`config.mk`:
```
export PLATFORM = ihp-sg13g2
export DESIGN_NAME = button_debounce_reader
export DESIGN_NICKNAME = d
export VERILOG_FILES = /design/src/rtl/btn_pkg.sv /design/src/rtl/btn_sync.sv /design/src/rtl/button_debounce_reader.sv
export SDC_FILE = /design/constraint.sdc
export NUM_CORES = 1
export LEC_CHECK = 0
export BUFFER_PORTS_ARGS = -buffer_cell sg13g2_buf_4
export CAP_MARGIN = 30
export CORE_UTILIZATION = 58
export CTS_CLUSTER_DIAMETER = 50
export DETAILED_ROUTE_END_ITERATION = 7
export GPL_ROUTABILITY_DRIVEN = 0
export GPL_TIMING_DRIVEN = 0
export PLACE_DENSITY = 0.8
export SYNTH_ARGS = -nofsm -noshare
export SYNTH_HDL_FRONTEND = slang
export SYNTH_SLANG_ARGS = --single-unit
```
`constraint.sdc`:
```
create_clock -name clk -period 1.5 [get_ports clk]
set_input_delay 0.3 -clock clk [delete_from_list [all_inputs] [get_ports clk]]
set_output_delay 0.3 -clock clk [all_outputs]
set_load 0.02 [all_outputs]
```
`src/rtl/btn_pkg.sv`:
```
// -----------------------------------------------------------------------------
// btn_pkg
//   Shared definitions for the push-button readers on the 12 MHz board:
//   the debounce FSM state encoding and the default cycle counts.
//   No ports (package).
// -----------------------------------------------------------------------------
package btn_pkg;

    typedef enum logic [1:0] {
        IDLE       = 2'd0,  // stable released
        DB_PRESS   = 2'd1,  // qualifying a press
        HELD       = 2'd2,  // stable pressed
        DB_RELEASE = 2'd3   // qualifying a release
    } btn_state_t;

    // 10 ms and 1 s at the 12 MHz board clock
    localparam int unsigned DEBOUNCE_CYCLES_12MHZ = 120000;
    localparam int unsigned LONG_CYCLES_12MHZ     = 12000000;
    localparam int unsigned CNT_W_DEFAULT         = 24;

endpackage

```
`src/rtl/btn_sync.sv`:
```
// -----------------------------------------------------------------------------
// btn_sync
//   Two-flop synchroniser for a slow asynchronous pin. The reset value is an
//   input so each pin reader can preload its own idle level and not see a
//   spurious edge when reset is released.
// Ports
//   clk      in  1  sampling clock
//   rst_n    in  1  asynchronous reset, active low
//   rst_val  in  1  level both flops load during reset (tie to a constant)
//   d        in  1  raw asynchronous input
//   q        out 1  synchronised output, two clocks behind d
// -----------------------------------------------------------------------------
module btn_sync
    import btn_pkg::*;
(
    input  logic clk,
    input  logic rst_n,
    input  logic rst_val,
    input  logic d,
    output logic q
);

    logic sync_p0;
    logic sync_p1;

    always_ff @(posedge clk or negedge rst_n) begin
        if (!rst_n) begin
            sync_p0 <= rst_val;
            sync_p1 <= rst_val;
        end else begin
            sync_p0 <= d;
            sync_p1 <= sync_p0;
        end
    end

    assign q = sync_p1;

endmodule

```
`src/rtl/button_debounce_reader.sv`:
```
// -----------------------------------------------------------------------------
// button_debounce_reader
//   Synchronises and debounces a mechanical push-button pin and reports clean
//   press / release / long-press strobes plus a 4-bit press count suitable
//   for driving the board LEDs. All outputs are registered.
//
//   Optional feature macro: BTN_LONG_PRESS_EN
//     defined   : long_pulse fires once per hold, LONG_CYCLES clocks after the
//                 press was accepted.
//     undefined : long_pulse is tied low, LONG_CYCLES is ignored and the timer
//                 is only wide enough for DEBOUNCE_CYCLES.
//
// Ports
//   clk            in   1  board clock, rising edge
//   rst_n          in   1  asynchronous reset, active low
//   btn_in         in   1  raw asynchronous button pin
//   btn_level      out  1  debounced level, 1 = pressed
//   press_pulse    out  1  one-cycle strobe on accepted press
//   release_pulse  out  1  one-cycle strobe on accepted release
//   long_pulse     out  1  one-cycle strobe, at most once per hold
//   press_count    out  4  accepted presses modulo 16
// -----------------------------------------------------------------------------
module button_debounce_reader
    import btn_pkg::*;
#(
    parameter int unsigned DEBOUNCE_CYCLES = DEBOUNCE_CYCLES_12MHZ,
    parameter int unsigned LONG_CYCLES     = LONG_CYCLES_12MHZ,
    parameter bit          ACTIVE_LOW      = 1'b1,
    parameter int unsigned CNT_W           = CNT_W_DEFAULT
) (
    input  logic       clk,
    input  logic       rst_n,
    input  logic       btn_in,
    output logic       btn_level,
    output logic       press_pulse,
    output logic       release_pulse,
    output logic       long_pulse,
    output logic [3:0] press_count
);

`ifdef BTN_LONG_PRESS_EN
    localparam int unsigned TIMER_W = CNT_W;
`else
    localparam int unsigned DB_W    = (DEBOUNCE_CYCLES >= 2) ? $clog2(DEBOUNCE_CYCLES) : 1;
    localparam int unsigned TIMER_W = (DB_W < CNT_W) ? DB_W : CNT_W;
`endif

    localparam logic [TIMER_W-1:0] DB_LAST = TIMER_W'(DEBOUNCE_CYCLES - 1);

    btn_state_t         state;
    btn_state_t         state_next;
    logic [TIMER_W-1:0] timer;
    logic [TIMER_W-1:0] timer_next;
    logic               pin_sync;
    logic               s_btn;
    logic               press_evt;
    logic               release_evt;
    logic               level_next;
    logic [3:0]         count_next;

    // The synchroniser idles at the released pin level so reset release never
    // looks like a press edge.
    btn_sync u_sync (
        .clk     (clk),
        .rst_n   (rst_n),
        .rst_val (ACTIVE_LOW),
        .d       (btn_in),
        .q       (pin_sync)
    );

    assign s_btn = pin_sync ^ ACTIVE_LOW;

`ifdef BTN_LONG_PRESS_EN
    localparam logic [TIMER_W-1:0] LONG_LAST = TIMER_W'(LONG_CYCLES - 1);

    logic long_fired;
    logic long_fired_next;
    logic long_evt;
`else
    logic unused_long_cfg;
    assign unused_long_cfg = (LONG_CYCLES != 0);
`endif

    // State register plus registered outputs
    always_ff @(posedge clk or negedge rst_n) begin
        if (!rst_n) begin
            state         <= IDLE;
            timer         <= '0;
            btn_level     <= 1'b0;
            press_pulse   <= 1'b0;
            release_pulse <= 1'b0;
            press_count   <= '0;
`ifdef BTN_LONG_PRESS_EN
            long_fired    <= 1'b0;
            long_pulse    <= 1'b0;
`endif
        end else begin
            state         <= state_next;
            timer         <= timer_next;
            btn_level     <= level_next;
            press_pulse   <= press_evt;
            release_pulse <= release_evt;
            press_count   <= count_next;
`ifdef BTN_LONG_PRESS_EN
            long_fired    <= long_fired_next;
            long_pulse    <= long_evt;
`endif
        end
    end

`ifndef BTN_LONG_PRESS_EN
    assign long_pulse = 1'b0;
`endif

    // Next-state logic. Any bounce back to the old level during qualification
    // abandons it; qualification then restarts from zero on the next change.
    always_comb begin
        state_next      = state;
        timer_next      = timer;
        press_evt       = 1'b0;
        release_evt     = 1'b0;
`ifdef BTN_LONG_PRESS_EN
        long_fired_next = long_fired;
        long_evt        = 1'b0;
`endif
        case (state)
            IDLE: begin
                if (s_btn) begin
                    state_next = DB_PRESS;
                    timer_next = '0;
                end
            end
            DB_PRESS: begin
                if (!s_btn) begin
                    state_next = IDLE;
                    timer_next = '0;
                end else if (timer == DB_LAST) begin
                    state_next = HELD;
                    timer_next = '0;
                    press_evt  = 1'b1;
                end else begin
                    timer_next = timer + 1'b1;
                end
            end
            HELD: begin
                if (!s_btn) begin
                    state_next = DB_RELEASE;
                    timer_next = '0;
                end
`ifdef BTN_LONG_PRESS_EN
                // Timer parks at LONG_LAST; long_fired keeps it to one strobe.
                else if (timer == LONG_LAST) begin
                    if (!long_fired) begin
                        long_evt        = 1'b1;
                        long_fired_next = 1'b1;
                    end
                end else begin
                    timer_next = timer + 1'b1;
                end
`endif
            end
            DB_RELEASE: begin
                if (s_btn) begin
                    // Release bounce: still the same hold, so long_fired stays.
                    state_next = HELD;
                    timer_next = '0;
                end else if (timer == DB_LAST) begin
                    state_next      = IDLE;
                    timer_next      = '0;
                    release_evt     = 1'b1;
`ifdef BTN_LONG_PRESS_EN
                    long_fired_next = 1'b0;
`endif
                end else begin
                    timer_next = timer + 1'b1;
                end
            end
        endcase
    end

    // Output logic: level and count follow the accepted events.
    always_comb begin
        level_next = btn_level;
        count_next = press_count;
        if (press_evt) begin
            level_next = 1'b1;
            count_next = press_count + 4'd1;
        end
        if (release_evt) begin
            level_next = 1'b0;
        end
    end

endmodule

```
**Yosys cells after proc, flatten, opt, wreduce, memory -nomap -nowiden**

Index checks and enable logic that the tools add are counted.

- Register bits: 28
- Input bits: 3
- Output and inout bits: 8
- Logic and storage cells: 42

- $add $sub $neg: 2
- Equal/unequal tests: 8
- Mux-type cells: 20
- Reduce and logical (&&, ||, !) cells: 4

Operator list:

| cell | count |
|---|---|
| $mux 17 | 5 |
| $pmux 17 s4 | 1 |
| $add 17x1->17 const B | 1 |
| $eq 17x17->1 const B | 1 |
| $mux 2 | 6 |
| $pmux 2 s4 | 1 |
| $mux 1 | 7 |
| $add 4x1->4 const B | 1 |
| $eq 2x2->1 const B | 2 |
| $reduce_and 4->1 | 1 |
| $ne 3x2->1 const B | 1 |
| $ne 3x3->1 const B | 1 |
| $eq 2x1->1 const B | 1 |
| $logic_not 2->1 | 1 |
| $ne 2x1->1 const B | 1 |
| $ne 2x2->1 const B | 1 |
| $reduce_and 2->1 | 1 |
| $reduce_bool 2->1 | 1 |

**Depth between registers and ports, before layout**

Gate-level depths: netlist of run 1.

- Depth after elaboration: 6
- Mapped depth: 5

**Least setup slack after synthesis of run 1**

Ideal clock, no wire load.

- Kind: flip-flop to flip-flop
- From: register timer[0]
- To: register timer[16]
- Library setup time: 0.127 ns
- Arrival time: 0.988 ns
- Data required time: 1.373 ns
- Path slack: 0.385 ns
- Stages on the path, launching flop included: 6
- Path buffers: 0
- Clock period less this slack: 1.115 ns
- Path through: dfrbpq_1 nand3_1 a21oi_2 nand4_1 or3_1 a22oi_1

- Cells in the longest elaborated chain, start to end: 4
- Elaborated cells on any way between the ends: 6
- Those cells by class: add/sub: 1; eq/ne: 1; mux: 4

Ends and longest elaborated chain:

| what | line | RTL |
|---|---|---|
| start: declaration | button_debounce_reader.sv:52 | `logic [TIMER_W-1:0] timer;` |
| start signal: assignment | button_debounce_reader.sv:99 | `timer <= timer_next;` |
| $add 17x1->17 / $eq 17x17->1 (equally long branches) | -- |  |
| $mux 17 * | button_debounce_reader.sv:137, button_debounce_reader.sv:167 |  |
| $mux 17 (on tied branches) | button_debounce_reader.sv:163, button_debounce_reader.sv:134 |  |
| $pmux 17 s4 * | button_debounce_reader.sv:126 | `case (state)` |

Mark *: on every way between the ends. The rest lies on a longest branch, timed or not.
A chain may end at the register's enable or synchronous reset.

**Final worst setup path of run 1**

- From: register timer[2]
- To: register timer[14]

The elaborated chain is that of the path after synthesis.

==> results of run 1 <==
==> registers in the layout (all words and copies together), names as in the netlist <==
register and flops:
btn_level 1, u_sync.q 1, u_sync.sync_p0 1, press_count 4, state 2, release_pulse 1
timer 17, press_pulse 1
==> worst max-delay path: cells and delay by family, from the launching register on <==
| kind | cells | cell delay, ns |
|---|---|---|
| AO/OA/AOI/OAI | 2 | 0.31 |
| AND/OR/NAND/NOR | 2 | 0.51 |
| XOR/XNOR | 1 | 0.18 |
| flip-flops | 1 | 0.24 |
==> report_power, final <==
| part | internal, W | switching [W] |
|---|---|---|
| Combinational | 0.00000993 | 0.0000251 |
| Sequential | 0.00100 | 0.00000605 |
| Clock | 0.0000672 | 0.000137 |
| Total | 0.00108 | 0.000168 |
==> through the flow <==
stage                     setup WS [ns]  std cells  total power (W)  utilization [%]  area, µm²
after floorplan                  0.3847        143         0.001047                -       2475
after global routing            0.02281        162         0.001283            68.56       2687
after detailed placement         0.2043        157         0.001067            67.41       2642
final                            0.1303        162         0.001250            68.56       2687
after global placement           0.2462        152         0.001062            66.48       2605
after CTS                        0.1744        162         0.001260            68.56       2687
==> cells in the final DEF, fill, tap and decap left out, types with 3 or more instances in the layout <==
cell type   n
inv_1       9
xor2_1      7
nand4_1     7
nor3_1      5
dfrbpq_1   28
a21oi_1     4
o21ai_1    13
a22oi_1     6
nand2_1    13
and2_1      3
nor2_1     11
buf_1       6
nand3_1     9
buf_2       5
buf_4       9
xnor2_1     6
nand2b_1    6
==> final timing paths <==
path / from / to / cells past startpoint
max reg2reg: timer[2] / timer[14] / 5
min reg2reg: u_sync.sync_p0 / u_sync.q / 0
min: u_sync.sync_p0 / u_sync.q / 0
max in group asynchronous: rst_n / press_count[0] / 3
max: timer[2] / timer[14] / 5
min in group asynchronous: rst_n / timer[2] / 3
==> routing by layer <==
layer / part of all wire (%) / vias to the layer above / track usage, %
Metal1: - / 555 / -
Metal2: 52 / 485 / 15.58
Metal3: 43 / 32 / 8.176
Metal4: 4.9 / 2 / 0
Metal5: 0.44 / - / 0
==> logic make-up (layout without fill, tap and decap cells) <==
| group | Yosys count | in the layout | share of synthesized area, % |
|---|---|---|---|
| AND/OR/NAND/NOR | 65 | 65 | 23.90 |
| other | 1 | 1 | 0.2933 |
| XOR/XNOR | 13 | 13 | 7.625 |
| AO/OA/AOI/OAI | 26 | 26 | 10.48 |
| flip-flops | 28 | 28 | 55.43 |
| buffers and inverters | 10 | 29 | 2.273 |
==> area by class of cell <==
cell class / count / area share, %
Tie cell: 1 / 0.2701
Clock buffer: 5 / 1.688
Timing Repair Buffer: 14 / 6.212
Inverter: 9 / 1.823
Multi-Input combinational cell: 104 / 38.69
Sequential cell: 28 / 51.05
Buffer: 1 / 0.2701
==> results.ini, run 1 <==
[synth]
ys_seq_area_share_pct = 55.43
ys_top_cells_by_count = dfrbpq_1 (28), nand2_1 (13), o21ai_1 (13), nor2_1 (11)
synth-main-ff-cell = dfrbpq_1
yosysTopAreaCellShare_pct = 55.43
avgSynthCellArea_um2 = 17.31
ys_types = 25
ys_warn_count = 1
yosysTopAreaCell = dfrbpq_1
syn-num-nets = 146
synthTopCellsByArea = dfrbpq_1 (55%), o21ai_1 (4.8%), xor2_1 (4.1%)
synth_seq_cells = 28
synth_cells = 143
yosysMostFrequentCell = dfrbpq_1
synth_area_um2 = 2475

[drt]
drt_pass1_iterations = 4
drtAntennaViolNets = 0
wl_per_cell_um = 22.47
wl_metal3_mm = 1.547
wirelength_mm = 3.640
drtIter0Drc = 53
drcViolationCount = 0
viasPerCell = 6.630
wl_metal2_mm = 1.897
vias = 1074
wl_metal4_um = 179

[die]
rows = 16
die-area_um2 = 10060
die_h_um = 100.3
die_w_um = 100.3
num_io_pins = 11
taps = 0
coreArea_um2 = 3919
start_util_pct = 63.15

[sta]
fmax_mhz = 730.1
fin_crit_sh_pct = 91.31
hold_ws_ns = 0.2054
rsz0062_at_grt = false
timing.setup.tns_ns = 0
drv_fanout = 0
relSlewSlack_pct = 88.17
min_period_ns = 1.370
hold_viol = 0
tightest_slew_ns = 0.2966
slew_violations = 0
setup_viol = 0
finClkSkew_ns = 0.006585

[place]
io_buffers = 9
hpwl_mm = 2.774

[clocking]
clkLatencyLatePin_ns = 0.20
clock_sinks = 28
htreeDepth = 2
clkSlewWorstSetupHoldPaths_ns = 0.08
cts_resized = 0
cts_setup_buffers = 0
cts_hold_buf = 0
clockBufferDepth = 2
cts_buffers = 5
cts-root-buf = buf_2
cts_tree = done

[critical_path]
startpoint_type = flop
r2r_setup_slack_ns = 0.13
worstPathMaxFanout = 7
path_cells = nand3_1, a21oi_2, nand4_1, xnor2_1, a21oi_1
cp.arrival_ns = 1.44
critical_path_class = reg2reg
required_ns = 1.57
cp-end-kind = flop
slowest_stage = nand4_1
slowest_delay_ns = 0.32

[cells_and_area]
nets = 167
drive_above_1_share_pct = 11.11
antenna_cells = 0
register_area_um2 = 1372
fill_cells = 183
multiInputGateArea_um2 = 1040
syn_to_final_growth_pct = 8.578

[global_routing]
grt_pass1_vias = 1065
grt_first_pass_wirelength_mm = 6.264
grt_max_degree = 9
track_usage_pct = 5.705
antenna_found_initial = 0
grt_overflow_total = 0

[hold_path]
hold_class = reg2reg

[pwr]
leakage_nw = 90.17
max-vdd-ir-drop_mv = 2.831
power_per_cell_area_nw_per_um2 = 465.1

[run]
cap_violations = 0

[status]
outcome = finished clean

(Power assumes the default switching activity.)
==> run 2, diff against run 1 <==
--- a/config.mk
+++ b/config.mk
@@ -7,12 +7,12 @@
 export LEC_CHECK = 0
 export BUFFER_PORTS_ARGS = -buffer_cell sg13g2_buf_4
 export CAP_MARGIN = 30
-export CORE_UTILIZATION = 58
+export CORE_UTILIZATION = 51
 export CTS_CLUSTER_DIAMETER = 50
 export DETAILED_ROUTE_END_ITERATION = 7
 export GPL_ROUTABILITY_DRIVEN = 0
 export GPL_TIMING_DRIVEN = 0
-export PLACE_DENSITY = 0.8
+export PLACE_DENSITY = 0.72
 export SYNTH_ARGS = -nofsm -noshare
 export SYNTH_HDL_FRONTEND = slang
 export SYNTH_SLANG_ARGS = --single-unit
==> run 2 against run 1 <==
  * Sequential cell count stayed put
  * Worst setup slack better by 0.024 ns
  * Design area decreased by 0.27%
  * Cell count fell by 0.62%
  * Utilization shrank 12 points
  * Non-clock buffer count shrank 1
  * Critical path depth is the same
  * Register-to-register slack gained 0.02 ns
  * Die area is 8.8% higher
  * First-iteration DRC count is 130% higher
  * Sequential share of layout area increased by 0.14 points
  * Critical endpoint is now timer[15]
  * Largest cell class unchanged
==> results.ini, run 2 (same netlist as run 1, synthesis figures left out) <==
[drt]
vias = 1033  ; -3.8%
viasPerCell = 6.416  ; -3.2%
drtAntennaViolNets = 0  ; unchanged
wl_per_cell_um = 22.78  ; +1.4%
drt_pass1_iterations = 4  ; unchanged
wirelength_mm = 3.668  ; +0.77%
drcViolationCount = 0  ; unchanged
drtIter0Drc = 120  ; +130%

[die]
rows = 18  ; +2
taps = 0  ; unchanged
coreArea_um2 = 4703  ; +20%
start_util_pct = 52.62  ; -11 points
num_io_pins = 11  ; unchanged
die_w_um = 104.7  ; +4.3%
die-area_um2 = 10950  ; +8.8%
die_h_um = 104.7  ; +4.3%

[run]
cap_violations = 0  ; unchanged

[global_routing]
grt_max_degree = 9  ; unchanged
antenna_found_initial = 0  ; unchanged
grt_first_pass_wirelength_mm = 6.199  ; -1.0%
track_usage_pct = 5.163  ; -0.54 points
grt_pass1_vias = 1043  ; -2.1%
grt_overflow_total = 0  ; unchanged

[pwr]
leakage_nw = 137.9  ; +53%
max-vdd-ir-drop_mv = 2.402  ; -15%
power_per_cell_area_nw_per_um2 = 469.3  ; +0.91%

[cells_and_area]
syn_to_final_growth_pct = 8.284
antenna_cells = 0  ; unchanged
layout_commonest_cell = dfrbpq_1
largest_reg_flops = 17  ; unchanged
fill_cells = 250  ; +37%
drive_above_1_share_pct = 11.18  ; +0.069 points
nets = 166  ; -0.60%
largest_registers = timer x17, press_count x4, state x2
layout_common_cells = dfrbpq_1 (28), nand2_1 (13), o21ai_1 (13)
top_register = timer

[critical_path]
slowest_stage = nand4_1
path_cells = nand3_1, a21oi_2, nand4_1, or3_1, a22oi_1
reg2regPathDepth = 5  ; unchanged
worstPathMaxFanout = 7  ; unchanged
cp.arrival_ns = 1.43  ; about the same
r2r-end = timer[15]
r2r_setup_slack_ns = 0.15  ; +0.02 ns
cp-end-kind = flop
slowest_delay_ns = 0.32  ; about the same
required_ns = 1.59  ; +0.02 ns
critical-path-top-delay-family = simple AND/OR/NAND/NOR gates
cp_num_buf_inv = 0  ; unchanged
critPathLaunch = timer[0]
critical_path_class = reg2reg
r2r_start = timer[0]
startpoint_type = flop

[hold_path]
worstHoldPathCells = 0  ; unchanged
whs_endpoint = u_sync.q
hold_class = reg2reg
hp-start = u_sync.sync_p0

[sta]
fin_crit_sh_pct = 89.72  ; -1.6 points
setup_viol = 0  ; unchanged
timing.setup.tns_ns = 0  ; unchanged
slew_violations = 0  ; unchanged
rsz0062_at_grt = false
drv_fanout = 0  ; unchanged
finClkSkew_ns = 0.009995  ; +0.003410 ns
fmax_mhz = 743.1  ; +1.8%
relSlewSlack_pct = 87.71  ; -0.46 points
tightest_slew_ns = 0.3081  ; +0.01146 ns
worst_slack_ns = 0.1543  ; +0.02392 ns
hold_viol = 0  ; unchanged
min_period_ns = 1.346  ; -0.02392 ns

[clocking]
clock_sinks = 28  ; unchanged
cts_buffers = 5  ; unchanged
cts_tree = done
htreeDepth = 2  ; unchanged
clockBufferDepth = 2  ; unchanged
clkLatencyLatePin_ns = 0.21  ; about the same
cts-root-buf = buf_2
cts_resized = 0  ; unchanged
cts_hold_buf = 0  ; unchanged
cts_setup_buffers = 0  ; unchanged
clkSlewWorstSetupHoldPaths_ns = 0.08  ; about the same

[place]
post-place-ws_ns = 0.1646  ; -0.03965 ns
hpwl_mm = 2.737  ; -1.3%
io_buffers = 9  ; unchanged

[status]
outcome = finished clean

run 2: routing by layer:
metal / up-vias / wire length [µm] / global-route usage (%)
Metal1: 554 / - / -
Metal3: 14 / 1580 / 7.581
Metal4: 0 / 83 / 0
Metal2: 465 / 2004 / 13.90
Metal5: - / 0 / 0
run 2: power by group:
part	switching, W	internal [W]
sequential	0.00000614	0.00100
clock	0.000146	0.0000673
combinational	0.0000254	0.00000956
run 2: cell type report:
| class | instances | area (µm²) | share of cell area [%] |
|---|---|---|---|
| inverter | 9 | 48.99 | 1.828 |
| multi-input combinational | 104 | 1040 | 38.79 |
| timing repair buffer | 13 | 159.7 | 5.958 |
| sequential | 28 | 1372 | 51.18 |
| buffer | 1 | 7.258 | 0.2708 |
| clock buffer | 5 | 45.36 | 1.693 |
| tie | 1 | 7.258 | 0.2708 |
run 2: worst max path at each step:
stage,to,slack (ns),cells past startpoint
floorplan,timer[16],0.38,5
global route,timer[16],0.06,5
detailed placement,timer[15],0.16,5
CTS,timer[15],0.15,5
finish,timer[15],0.15,5
global placement,timer[15],0.23,5
run 2: stage by stage:
step	hold slack (ns)	util (%)	cell area, µm²	std cells	power (W)
2_1_floorplan	0.1836	-	2475	143	0.001047
3_3_place_gp	0.1843	55.40	2605	152	0.001063
3_5_place_dp	0.1842	56.02	2635	156	0.001067
4_1_cts	0.2045	56.98	2680	161	0.001262
5_1_grt	0.1879	56.98	2680	161	0.001291
6_report	0.2032	56.98	2680	161	0.001258
